**config.mk**
```make
export PLATFORM = asap7
export DESIGN_NAME = conv832_ctrl
export DESIGN_NICKNAME = d
export VERILOG_FILES = /design/src/rtl/conv832_ctrl.sv
export SDC_FILE = /design/constraint.sdc
export NUM_CORES = 1
export LEC_CHECK = 0
export ABC_AREA = 1
export BUFFER_PORTS_ARGS = -buffer_cell BUFx2_ASAP7_75t_R
export CAP_MARGIN = 20
export CORE_ASPECT_RATIO = 0.9
export CORE_UTILIZATION = 45
export CORNER = TC
export DETAILED_ROUTE_END_ITERATION = 8
export PLACE_DENSITY = 0.7
export SLEW_MARGIN = 25
export SYNTH_ARGS = -nofsm -noshare
export SYNTH_HDL_FRONTEND = slang
export SYNTH_SLANG_ARGS = --single-unit
```
**constraint.sdc**
```tcl
# times in ps, capacitances in fF
create_clock -name clk -period 310 [get_ports clk]
set_input_delay 0 -clock clk [delete_from_list [all_inputs] [get_ports clk]]
set_output_delay 0 -clock clk [all_outputs]
set_load 2 [all_outputs]
```
**src/rtl/conv832_ctrl.sv**
```systemverilog
// Arbitration and sequencing controller for the PHY 8->32 byte-to-word converter.
// Two valid/ready byte requesters share the converter one whole word at a time.
module conv832_ctrl #(
   parameter int TIMEOUT = 15
) (
   input  logic       clk,
   input  logic       reset_l,
   input  logic [1:0] mode,
   input  logic       req0_valid,
   input  logic [7:0] req0_data,
   input  logic       req1_valid,
   input  logic [7:0] req1_data,
   output logic       req0_ready,
   output logic       req1_ready,
   output logic [1:0] pclk,
   output logic       enb,
   output logic [7:0] in_data,
   output logic [1:0] byte_idx,
   output logic       word_done,
   output logic       owner,
   output logic       flush
);

   typedef enum logic {IDLE, BUSY} state_t;

   state_t     state, stateNext;
   logic [1:0] widthReg;
   logic [1:0] idx;
   logic [1:0] widthSel;
   logic [1:0] lastIdx;
   logic [1:0] curIdx;
   logic       lastServed;
   logic       ownerReg;
   logic       anyValid;
   logic       grant;
   logic       selOwner;
   logic       selValid;
   logic       accept;
   logic       isLast;
   logic       timeoutHit;
   logic [7:0] selData;
   logic [7:0] idleCnt;

   // Select the requester in charge this cycle: round-robin grant when no word
   // is open, otherwise the owner of the open word.
   always_comb begin
      anyValid   = req0_valid | req1_valid;
      grant      = (req0_valid && req1_valid) ? ~lastServed : req1_valid;
      selOwner   = (state == IDLE) ? grant : ownerReg;
      selValid   = selOwner ? req1_valid : req0_valid;
      selData    = selOwner ? req1_data : req0_data;
      accept     = selValid;
      widthSel   = (state == IDLE) ? ((mode == 2'b11) ? 2'b10 : mode) : widthReg;
      case (widthSel)
         2'b00:   lastIdx = 2'd0;
         2'b01:   lastIdx = 2'd1;
         default: lastIdx = 2'd3;
      endcase
      curIdx     = (state == IDLE) ? 2'd0 : idx;
      isLast     = accept && (curIdx == lastIdx);
      timeoutHit = (state == BUSY) && !selValid && (idleCnt == 8'(TIMEOUT - 1));
   end

   assign req0_ready = reset_l && ((state == IDLE) ? (anyValid && !grant) : !ownerReg);
   assign req1_ready = reset_l && ((state == IDLE) ? (anyValid && grant) : ownerReg);
   assign pclk       = widthReg;
   assign owner      = ownerReg;

   always_ff @(posedge clk or negedge reset_l) begin
      if (!reset_l) state <= IDLE;
      else          state <= stateNext;
   end

   always_comb begin
      stateNext = state;
      case (state)
         IDLE:    if (accept && !isLast) stateNext = BUSY;
         BUSY:    if (isLast || timeoutHit) stateNext = IDLE;
         default: stateNext = IDLE;
      endcase
   end

   // Converter-facing outputs are registered one cycle behind the handshake;
   // width and owner are captured only on the first byte of a word.
   always_ff @(posedge clk or negedge reset_l) begin
      if (!reset_l) begin
         enb        <= 1'b0;
         in_data    <= 8'h00;
         byte_idx   <= 2'd0;
         word_done  <= 1'b0;
         flush      <= 1'b0;
         widthReg   <= 2'b00;
         ownerReg   <= 1'b0;
         lastServed <= 1'b1;
         idx        <= 2'd0;
         idleCnt    <= 8'd0;
      end else begin
         enb       <= accept;
         word_done <= isLast;
         flush     <= timeoutHit;
         if (accept) begin
            in_data  <= selData;
            byte_idx <= curIdx;
            idx      <= curIdx + 2'd1;
         end
         if (timeoutHit) idx <= 2'd0;
         if (accept && (state == IDLE)) begin
            widthReg <= widthSel;
            ownerReg <= grant;
         end
         if (isLast || timeoutHit) lastServed <= selOwner;
         if ((state == BUSY) && !accept && !timeoutHit) idleCnt <= idleCnt + 8'd1;
         else                                            idleCnt <= 8'd0;
      end
   end

endmodule

```
After elaboration in Yosys (flattened, before gate mapping) --
Cells that the tools add are included.
Storage, ports and cells: word-level logic and storage cells 55, output and inout port bits 18, register bits 28, input port bits 22
Cells by class: multiplexer cells 16, equal/unequal tests 4, bitwise gates (word level) 3, reduce and logical (&&, ||, !) cells 19, $add $sub $neg 2
Operators by type and width (count):
- 2-to-1 mux 8 bit | 2
- logical AND 1 bit | 11
- 2-to-1 mux 2 bit | 5
- adder 8 x 1 -> 8 bit (second input constant) | 1
- == test 8 x 4 -> 1 bit (second input constant) | 1
- 2-to-1 mux 1 bit | 7
- zero test 1 bit | 5
- one-hot mux 2 bit (2 select lines) | 1
- adder 2 x 1 -> 2 bit (second input constant) | 1
- == test 2 x 1 -> 1 bit (second input constant) | 1
- == test 2 bit | 1
- == test 2 bit (second input constant) | 1
- zero test 2 bit | 1
- inverter 1 bit | 2
- one-hot mux 1 bit (2 select lines) | 1
- nonzero test 2 bit | 1
- logical OR 1 bit | 1
- OR 1 bit | 1

Longest topological paths before layout --
Gate-level depths: netlist of run 1.
depth in word-level cells 11, depth in mapped cells 9

Worst setup path after synthesis of run 1 --
Ideal clock, no wire load.
path type reg-to-reg, start register state, end register idleCnt[6], arrival 240.8 ps, path slack 44.8 ps, cell stages (with the launch flop) 10, clock period less this slack 265.2 ps, cells stage by stage DFFASRHQNx1 -> BUFx12f -> INVx4 -> NAND2x2 -> OAI21x1 -> OAI21x1 -> INVx4 -> NOR3x2 -> INVx2 -> NOR3x1
Between the ends: word-level cells in the longest chain between the ends 8
RTL lines:
- start, declared | RTL line 26 | state_t state, stateNext;
- start signal, assigned | RTL line 71 | else state <= stateNext;
- 2-to-1 mux 1 bit | RTL line 49 | selOwner = (state == IDLE) ? grant : ownerReg;
- 2-to-1 mux 1 bit | RTL line 50 | selValid = selOwner ? req1_valid : req0_valid;
- zero test 1 bit | RTL line 61, 112
- logical AND 1 bit (*) | RTL line 61, 112
- logical AND 1 bit | RTL line 61 | timeoutHit = (state == BUSY) && !selValid && (idleCnt == 8'(TIMEOUT - 1));
- zero test 1 bit | RTL line 112 | if ((state == BUSY) && !accept && !timeoutHit) idleCnt <= idleCnt + 8'd1;
- logical AND 1 bit (*) | RTL line 112
- 2-to-1 mux 8 bit (*) | RTL line 112
- end signal, assigned | RTL line 112
- end, declared | RTL line 42 | logic [7:0] idleCnt;
Every way passes the cells marked *; elsewhere a longest branch is shown, timed or not. A chain may end at the register's enable or synchronous reset.

Worst setup path after layout of run 1 --
start register state, end output port req0_ready
Between the ends: word-level cells in the longest chain between the ends 2
RTL lines:
- 2-to-1 mux 1 bit | RTL line 64 | assign req0_ready = reset_l && ((state == IDLE) ? (anyValid && !grant) : !ownerReg);
- logical AND 1 bit | RTL line 64
- end, declared | RTL line 13 | output logic req0_ready,
No other way between the ends.

==> results of run 1 <==
## per-stage QoR
| stage | power (uW) | hold WS (ps) |
|---|---|---|
| 4_1_cts | 569 | 1.20 |
| 5_1_grt | 593 | 2.68 |
| 6_report | 569 | 3.70 |
| 3_3_place_gp | 491 | 34.3 |
| 2_1_floorplan | 440 | -26.7 |
| 3_5_place_dp | 492 | 34.0 |
## cell families (layout without fill, tap and decap cells)
kind of cell / count (synthesis) / after routing
xor gates and xnor gates: 3 / 3
AOI/OAI and AO/OA: 36 / 36
DFF: 28 / 28
buffers and inverters: 39 / 120
and+or+nand+nor: 62 / 62
other: 1 / 28
## metal layers
metal,global-route usage (%),vias to the layer above,share of wire [%]
M7,0,-,0
M6,0,0,0
M5,3.33,0,6.3
M4,1.40,31,8.5
M3,14.6,93,49
M2,15.0,912,36
M1,-,708,-
## timing repair
| action | 4_1_cts | 5_1_grt |
|---|---|---|
| cloned | 0 | 0 |
| gates resized for setup | 1 | 2 |
| hold endpoints to repair | 42 | 0 |
| hold buffers | 36 | 0 |
| setup buffers | 2 | 0 |
| setup endpoints to repair | 1 | 1 |
## flip-flops by register name, summed over array words and instances (netlist names)
name        cells
idleCnt         8
word_done       1
pclk            2
idx             2
owner           1
byte_idx        2
state           1
lastServed      1
flush           1
enb             1
in_data         8
## synthesized netlist by cell type (2+ instances only)
library cell  count  area share (%)
AO21x1           23             8.7
XNOR2x2           2             1.4
INVx1            30             5.7
AND4x1            2            0.88
AND3x1            5             1.9
NAND2x1          11             4.2
AOI21x1           2             1.0
INVx4             2            0.76
NOR2x1           14             5.3
DFFASRHQNx1      28              46
OAI21x1           7             3.5
INVx2             3            0.76
NAND2x2           2             1.3
AND2x2           22             8.3
OAI22x1           2             1.3
NAND3x1           3             2.1
## power groups by stage
stage               sequential [uW]  combinational (uW)  clock (uW)
global placement                168                 323           0
global route                    167                 379        48.2
finish                          164                 360        44.5
detailed placement              168                 324           0
floorplan                       164                 275           0
CTS                             164                 359        46.4
## critical path, stage by stage (launching register included)
cell         delay (ps)
DFFASRHQNx1          89
OAI21x1              24
OAI21x1              22
BUFx4f               30
INVx3                17
OA211x2              39
BUFx2                23
## worst max path at each step
stage / endpoint
floorplan: idleCnt[6]
CTS: req0_ready
detailed placement: lastServed
global route: req0_ready
finish: req0_ready
global placement: lastServed
## final cells by class
type	count	area share, %
multi-input combinational	101	32.4
sequential	28	33.8
inverter	35	5.38
timing repair buffer	81	19.2
tie	28	3.90
clock inverter	1	0.232
clock buffer	3	0.696
tap	48	4.45
==> metrics.md, run 1 <==
| Metric | Value |
|---|---|
| DP Area | `around 28 um^2` |
| Seq/Total Area, Yosys | `46.0%` |
| R2R depth | `8` |
| Crit. End Element | `output port` |
| Crit path from | `state` |
| Share of total power in combinational logic | `between 60% and 70%` |
| Ant diodes | `0` |
| GRT Total Usage | `7.07%` |
| Max_cap viols | `0` |
| Clk network pwr share | `under 10%` |
| # DRC | `0` |
| Most frequent cells in the layout | `BUFx2, INVx1, DFFASRHQNx1, TIEHIx1, AO21x1` |
| Worst Path Required | `310 ps` |
| Reg area | `approximately 11 um^2` |
| Mean post-synth cell area | `approximately 0.14 um^2` |
| Largest net degree at the start of global routing | `28` |
| Largest family of logic cells by synthesized area | `simple AND/OR/NAND/NOR gates` |
| Flops & latches, synth | `28` |
| Clk Latency, worst-skew pair | `54 ps` |
| GPL Wtd Cong | `between 0.5 and 0.6` |
| Core Rows | `24` |
| Commonest non-fill, non-tap cell in the layout | `BUFx2` |
| Flop2flop setup slack | `25 ps` |
| Via count | `between 1500 and 2000` |
| Final slew viol count | `0` |
| Nets | `300` |
| Worst setup margin | `about 14 ps` |
| Status | `completed` |
| Die area | `84.0 um^2` |
| Period utilisation layout | `~96%` |
| Pleak | `about 0.021 uW` |
| Hold Path Origin | `mode[1]` |
| Sum Neg Setup Slack | `0 ps` |
| Layout cell share with drive strength beyond 1 | `a little over two fifths` |
| Switching Share | `between 40 and 50%` |
| Worst Tran Pin Value | `~130 ps` |
| Clock Tree Root | `BUFx2` |
| Final HPWL DP | `309 um` |
| Cell count after synthesis | `169` |
| R2r endpoint | `lastServed` |
| Post-Syn Area | `~23 um^2` |
| Total gr overflow | `0` |
| Ys flop type | `DFFASRHQNx1` |
| Xor and xnor fraction of the mapped netlist area | `under 10%` |
| M2 WL | `162 um` |
| Design area | `about 31 um^2` |
| Min-Delay Endpoint | `pclk[0]` |
| Yosys cell types | `27` |
| Final Hold Vio Count | `0` |
| DRT antenna net count | `0` |
| Worst hold path stage count | `5` |
| H-tree Lvls | `1` |
| Vias in the first global route | `approximately 1700` |
| CP Max Fanout | `11` |
| Fin crit period | `a little under 300 ps` |
| Clock Pin Slew Worst Setup and Hold Paths | `roughly 49 ps` |
| Die Wd | `~9.5 um` |
| Area of the core | `slightly below 50 um^2` |
| Slew HR | `around 60%` |
| Post-Place Setup Slack | `~28 ps` |
| Buffers added on ports | `39` |
| DR WL M3 | `approximately 220 um` |
| Die Ht | `~8.8 um` |
| Non-filler cells, final | `roughly 330` |
| Fill cell count | `293` |
| Crit Reg-Reg Startpoint | `state` |
| IO Pins | `40` |
| Synth warn | `1` |
| Global-route wire length before repair | `746 um` |
| Area share of fa/ha/maj cells after synthesis | `0%` |
| Flop pwr share | `between 20% and 30%` |
| Worst Setup Path Type | `flop to output port` |
| Starting Density | `47.5%` |
| Clock sinks | `28` |
| Min-delay worst type | `primary input to flop` |
| Simple-gate share of the synthesized area | `about a quarter` |
| Pwr Density | `around 18000 nW/um^2` |
| DR pass1 iterations | `2` |
| Multi-input gate area in the final layout | `a little over 10 um^2` |
| Post-synth ARST share | `100%` |
| Peak VDD IR | `3.94 mV` |
| WL/cell | `1.38 um` |
| CTS tree | `done` |
| Cell Int Power | `~320 uW` |
| Vias per inst | `approximately 5.4` |
| Peak Freq | `roughly 3.4 GHz` |
| Clk_skew | `between 6 and 7 ps` |
| CTS Buf Count | `3` |
| Area Overhead vs Synth | `36.2%` |
| Dpl cells | `roughly 280` |
| Final core occ | `roughly 65%` |
| RSZ-0062 raised after global routing | `false` |
| Wire length on M4 | `approximately 38 um` |
| Worst Setup Start Kind | `flop` |
| Clock Path Buffers | `2` |
| Psw | `between 200 and 250 uW` |
| Compound-gate portion of the synthesized area | `15.8%` |
| Final Setup Violations | `0` |
| Wirelength, routed | `about 450 um` |
| Iter 0 DRT Violations | `29` |
| CP Data Arrival Time | `approximately 300 ps` |
(Power assumes the default switching activity.)
==> run 2, diff against run 1 <==
--- a/config.mk
+++ b/config.mk
@@ -8,10 +8,12 @@
 export ABC_AREA = 1
 export BUFFER_PORTS_ARGS = -buffer_cell BUFx2_ASAP7_75t_R
 export CAP_MARGIN = 20
-export CORE_ASPECT_RATIO = 0.9
+export CORE_ASPECT_RATIO = 0.7
+export CORE_MARGIN = 2
 export CORE_UTILIZATION = 45
 export CORNER = TC
 export DETAILED_ROUTE_END_ITERATION = 8
+export MAX_ROUTING_LAYER = M5
 export PLACE_DENSITY = 0.7
 export SLEW_MARGIN = 25
 export SYNTH_ARGS = -nofsm -noshare
==> metrics.md, run 2 (same netlist as run 1, synthesis figures left out) <==
| Metric | Value |
|---|---|
| Design area | `30.8 um^2 (was 31.4 um^2)` |
| Peak VDD IR | `7.42 mV (was 3.94 mV)` |
| H-tree Lvls | `1 (unchanged)` |
| M2 global-route usage | `11.2% (was 15.0%)` |
| Area Overhead vs Synth | `33.4% (was 36.2%)` |
| Period utilisation layout | `94.9% (was 95.6%)` |
| Total gr overflow | `0 (unchanged)` |
| RSZ-0062 raised after global routing | `false (unchanged)` |
| Clock sinks | `28 (unchanged)` |
| GRT Total Usage | `6.11% (was 7.07%)` |
| Crit Reg-Reg Startpoint | `state (unchanged)` |
| Via count | `1716 (was 1744)` |
| Area of the core | `48.1 um^2 (was 48.6 um^2)` |
| Gr busiest metal | `M2 (unchanged)` |
| Most frequent cells in the layout | `BUFx2, INVx1, DFFASRHQNx1, TIEHIx1, AO21x1 (unchanged)` |
| CP Max Fanout | `11 (unchanged)` |
| Ant diodes | `0 (unchanged)` |
| Commonest non-fill, non-tap cell in the layout | `BUFx2 (unchanged)` |
| Final core occ | `64.0% (was 64.6%)` |
| Die Wd | `12.6 um (was 9.55 um)` |
| Final slew viol count | `0 (unchanged)` |
| Pleak | `0.0205 uW (was 0.0210 uW)` |
| Starting Density | `48.0% (was 47.5%)` |
| Iter 0 DRT Violations | `36 (was 29)` |
| Sum Neg Setup Slack | `0 ps (unchanged)` |
| Clock Path Buffers | `2 (unchanged)` |
| Final Setup Violations | `0 (unchanged)` |
| DP Area | `28.2 um^2 (was 28.3 um^2)` |
| M4 Resource Use GR | `1.98% (was 1.40%)` |
| Worst Path Required | `310 ps (about the same)` |
| Fin crit period | `294 ps (was 296 ps)` |
| Final Hold Vio Count | `0 (unchanged)` |
| Crit. End Element | `output port (unchanged)` |
| Worst Setup Start Kind | `flop (unchanged)` |
| WL/cell | `1.52 um (was 1.38 um)` |
| CP Data Arrival Time | `294 ps (was 296 ps)` |
| Clk Latency, worst-skew pair | `51 ps (was 54 ps)` |
| Die Ht | `9.99 um (was 8.79 um)` |
| Clock Tree Root | `BUFx2 (unchanged)` |
| DRT antenna net count | `0 (unchanged)` |
| Worst Tran Pin Value | `87.1 ps (was 126 ps)` |
| DR pass1 iterations | `2 (unchanged)` |
| Die area | `125 um^2 (was 84.0 um^2)` |
| Final HPWL DP | `363 um (was 309 um)` |
| R2r endpoint | `lastServed (unchanged)` |
| CTS tree | `done (unchanged)` |
| Largest net degree at the start of global routing | `29 (was 28)` |
| M3 usage | `8.28% (was 14.6%)` |
| Status | `completed (unchanged)` |
| Clock Pin Slew Worst Setup and Hold Paths | `44 ps (was 49 ps)` |
| Min-delay worst type | `primary input to async pin (was primary input to flop)` |
| # DRC | `0 (unchanged)` |
| Worst Setup Path Type | `flop to output port (unchanged)` |
| Vias in the first global route | `1580 (was 1693)` |
| Crit path from | `state (unchanged)` |
| Max_cap viols | `0 (unchanged)` |
| GPL Wtd Cong | `0.554 (was 0.531)` |
| Global-route wire length before repair | `774 um (was 746 um)` |
| Peak Freq | `3.40 GHz (was 3.37 GHz)` |
| Buffers added on ports | `39 (unchanged)` |
| Wirelength, routed | `473 um (was 448 um)` |
| CTS Buf Count | `3 (unchanged)` |
| Flop2flop setup slack | `23 ps (was 25 ps)` |
| Top flop regs | `idleCnt x8, in_data x8 (unchanged)` |
| Layout cell share with drive strength beyond 1 | `41.9% (was 43.3%)` |
| IO Pins | `40 (unchanged)` |
| Pwr Density | `18300 nW/um^2 (was 18100 nW/um^2)` |
| Vias per inst | `5.50 (was 5.37)` |
| Clk_skew | `5.29 ps (was 6.02 ps)` |
| Fill cell count | `267 (was 293)` |
| Slew HR | `72.8% (was 60.7%)` |
| Core Rows | `21 (was 24)` |
| R2R depth | `8 (unchanged)` |
| Nets | `294 (was 300)` |
| CP endpoint | `req0_ready (unchanged)` |
-- run 2: what timing repair did --
| item | in CTS | in global routing |
|---|---|---|
| setup endpoints to repair | 1 | 1 |
| setup buffers | 0 | 1 |
| resized for setup | 1 | 3 |
| gates cloned | 0 | 0 |
| hold buffers | 30 | 0 |
| endpoints found under the hold margin | 40 | 0 |
-- run 2: report_power, final --
part | internal [uW] | switching, uW
Clock | 10.2 | 29.2
Combinational | 164 | 195
Sequential | 143 | 21.0
Total | 318 | 245
-- run 2: per-layer routing --
layer	wire length, um	vias up
M1	-	695
M2	203	899
M3	195	96
M4	43	26
M5	30	0
M6	0	0
M7	0	-
-- run 2: final cells by class --
type / instances / area, um^2 / share of cell area [%]
Clock buffer: 3 / 0.219 / 0.711
Tie cell: 28 / 1.22 / 3.98
Inverter: 35 / 1.69 / 5.50
Multi-Input combinational cell: 101 / 10.2 / 33.1
Timing Repair Buffer: 75 / 5.61 / 18.2
Tap cell: 42 / 1.22 / 3.98
Sequential cell: 28 / 10.6 / 34.5
-- run 2: how the worst min path moves through the flow --
stage	startpoint	endpoint	slack, ps
3_3_place_gp	reset_l	in_data[7]	38
5_1_grt	req1_valid	owner	3
2_1_floorplan	reset_l	lastServed	-27
4_1_cts	req1_valid	owner	4
6_report	reset_l	in_data[1]	2
3_5_place_dp	reset_l	in_data[4]	37
-- run 2: metrics by stage --
step | power [uW] | hold WS [ps] | std cells | setup WS, ps
2_1_floorplan | 440 | -26.7 | 196 | 44.8
4_1_cts | 559 | 3.94 | 311 | 1.36
6_report | 563 | 2.00 | 312 | 15.7
5_1_grt | 589 | 2.59 | 312 | 1.62
3_5_place_dp | 499 | 36.8 | 278 | 28.5
3_3_place_gp | 498 | 37.5 | 278 | 33.9
-- run 2: worst max-delay path, stage by stage (launching register included) --
cell and delay, ps:
DFFASRHQNx1 87, OAI21x1 29, OAI21x1 24, BUFx6f 27, INVx3 16, OA211x2 38, BUFx2 23
==> run 3, diff against run 2 <==
--- a/config.mk
+++ b/config.mk
@@ -8,13 +8,15 @@
 export ABC_AREA = 1
 export BUFFER_PORTS_ARGS = -buffer_cell BUFx2_ASAP7_75t_R
 export CAP_MARGIN = 20
+export CELL_PAD_IN_SITES_DETAIL_PLACEMENT = 2
+export CELL_PAD_IN_SITES_GLOBAL_PLACEMENT = 2
 export CORE_ASPECT_RATIO = 0.7
 export CORE_MARGIN = 2
-export CORE_UTILIZATION = 45
+export CORE_UTILIZATION = 35
 export CORNER = TC
 export DETAILED_ROUTE_END_ITERATION = 8
 export MAX_ROUTING_LAYER = M5
-export PLACE_DENSITY = 0.7
+export PLACE_DENSITY = 0.81
 export SLEW_MARGIN = 25
 export SYNTH_ARGS = -nofsm -noshare
 export SYNTH_HDL_FRONTEND = slang
==> metrics.md, run 3 (same netlist as run 1, synthesis figures left out) <==
| Metric | Value |
|---|---|
| Most frequent cells in the layout | `BUFx2, INVx1, DFFASRHQNx1, TIEHIx1, AO21x1 (unchanged)` |
| Wirelength, routed | `617 um (was 473 um)` |
| WL/cell | `1.92 um (was 1.52 um)` |
| Area Overhead vs Synth | `35.7% (was 33.4%)` |
| CTS Buf Count | `3 (unchanged)` |
| Period utilisation layout | `95.2% (was 94.9%)` |
| Worst hold path stage count | `5` |
| Clock Pin Slew Worst Setup and Hold Paths | `45 ps (was 44 ps)` |
| Vias in the first global route | `1852 (was 1580)` |
| Worst Setup Start Kind | `flop (unchanged)` |
| Highest routed layer | `M5 (unchanged)` |
| DRT antenna net count | `0 (unchanged)` |
| Commonest non-fill, non-tap cell in the layout | `BUFx2 (unchanged)` |
| Area of the core | `62.3 um^2 (was 48.1 um^2)` |
| DP Area | `28.4 um^2 (was 28.2 um^2)` |
| Layout cell share with drive strength beyond 1 | `42.7% (was 41.9%)` |
| Final slew viol count | `0 (unchanged)` |
| Die Ht | `10.8 um (was 9.99 um)` |
| Final Hold Vio Count | `0 (unchanged)` |
| Final Setup Violations | `0 (unchanged)` |
| Hold slack | `2.41 ps (was 2.00 ps)` |
| Pwr Density | `18400 nW/um^2 (was 18300 nW/um^2)` |
| Crit. End Element | `output port (unchanged)` |
| Final HPWL DP | `425 um (was 363 um)` |
| DR pass1 iterations | `3 (was 2)` |
| # DRC | `0 (unchanged)` |
| Starting Density | `37.1% (was 48.0%)` |
| Via count | `1769 (was 1716)` |
| IO Pins | `40 (unchanged)` |
| Post-Place Setup Slack | `30.4 ps (was 28.5 ps)` |
| Clk_skew | `6.65 ps (was 5.29 ps)` |
| Die Wd | `13.7 um (was 12.6 um)` |
| Min-delay worst type | `primary input to flop (was primary input to async pin)` |
| Worst Setup Path Type | `flop to output port (unchanged)` |
| Global-route wire length before repair | `953 um (was 774 um)` |
| Vias per inst | `5.49 (was 5.50)` |
| Clock sinks | `28 (unchanged)` |
| Worst setup margin | `14.8 ps (was 15.7 ps)` |
| M2 WL | `246 um (was 203 um)` |
| Slew HR | `73.3% (was 72.8%)` |
| Status | `completed (unchanged)` |
| Top flop regs | `idleCnt x8, in_data x8 (unchanged)` |
| Sum Neg Setup Slack | `0 ps (unchanged)` |
| DR WL M3 | `290 um (was 195 um)` |
| Core Rows | `24 (was 21)` |
| CP Data Arrival Time | `295 ps (was 294 ps)` |
| Max_cap viols | `0 (unchanged)` |
| RSZ-0062 raised after global routing | `false (unchanged)` |
| Peak Freq | `3.39 GHz (was 3.40 GHz)` |
| Iter 0 DRT Violations | `44 (was 36)` |
| Wire length on M4 | `52 um (was 43 um)` |
| Fin crit period | `295 ps (was 294 ps)` |
| Clk Latency, worst-skew pair | `54 ps (was 51 ps)` |
| R2R depth | `8 (unchanged)` |
| Ant diodes | `0 (unchanged)` |
| Total gr overflow | `0 (unchanged)` |
| CP Max Fanout | `11 (unchanged)` |
| Nets | `298 (was 294)` |
| Largest net degree at the start of global routing | `19 (was 29)` |
| Peak VDD IR | `5.30 mV (was 7.42 mV)` |
| Worst Path Required | `310 ps (about the same)` |
| CTS tree | `done (unchanged)` |
| Clock Tree Root | `BUFx2 (unchanged)` |
| Die area | `148 um^2 (was 125 um^2)` |
| Design area | `31.3 um^2 (was 30.8 um^2)` |
| H-tree Lvls | `1 (unchanged)` |
| GPL Wtd Cong | `0.602 (was 0.554)` |
| GRT Total Usage | `6.64% (was 6.11%)` |
| Pleak | `0.0210 uW (was 0.0205 uW)` |
| Clock Path Buffers | `2 (unchanged)` |
| Buffers added on ports | `39 (unchanged)` |
| Worst Tran Pin Value | `85.5 ps (was 87.1 ps)` |
[run 3: changes by cell type in the layout (fill, tap and decap cells not counted)]
cell	previous run	this run
BUFx6f	1	2
BUFx2	72	75
[run 3: worst max-delay path, cell delays in order (launching register included)]
cell and delay (ps):
DFFASRHQNx1 88, OAI21x1 24, OAI21x1 23, BUFx6f 27, INVx3 17, OA211x2 39
BUFx2 23
[run 3: cell type report]
class / count / area (um^2)
inverters: 35 / 1.69
fillers: 456 / 31.0
flip-flops and latches: 28 / 10.6
well taps: 48 / 1.40
clock buffers: 3 / 0.219
multi-input cells: 101 / 10.2
repair buffers: 79 / 5.98
tie cells: 28 / 1.22
[run 3: routing by layer]
metal | vias up | GRT usage, %
M4 | 24 | 2.56
M6 | 0 | -
M7 | - | -
M1 | 703 | -
M3 | 76 | 10.4
M5 | 0 | 1.40
M2 | 966 | 10.4
[run 3: power breakdown]
| group | switching (uW) | total [uW] | internal [uW] | leakage (uW) |
|---|---|---|---|---|
| Clock | 31.6 | 41.8 | 10.2 | 0.000205 |
| Sequential | 22.2 | 165 | 143 | 0.00452 |
| Combinational | 202 | 371 | 169 | 0.0162 |
[run 3: final timing paths]
path,start,to,slack [ps]
max,state,req0_ready,15
min,mode[1],pclk[0],2
max reg2reg,state,lastServed,25
min reg2reg,idx[1],idx[1],56
max in group asynchronous,reset_l,state,257
min in group asynchronous,reset_l,idx[0],6
[run 3: repair_timing]
item / in CTS / in global routing
hold buffers: 33 / 0
setup endpoints to repair: 1 / 1
resized for setup: 1 / 3
pin swaps: 0 / 0
hold endpoints to repair: 37 / 0
setup buffers: 2 / 0
[run 3: metrics by stage]
stage	utilization (%)	instances	power (uW)
2_1_floorplan	-	196	440
3_3_place_gp	45.6	284	504
3_5_place_dp	45.6	284	506
4_1_cts	50.2	322	574
5_1_grt	50.3	322	604
6_report	50.3	322	578
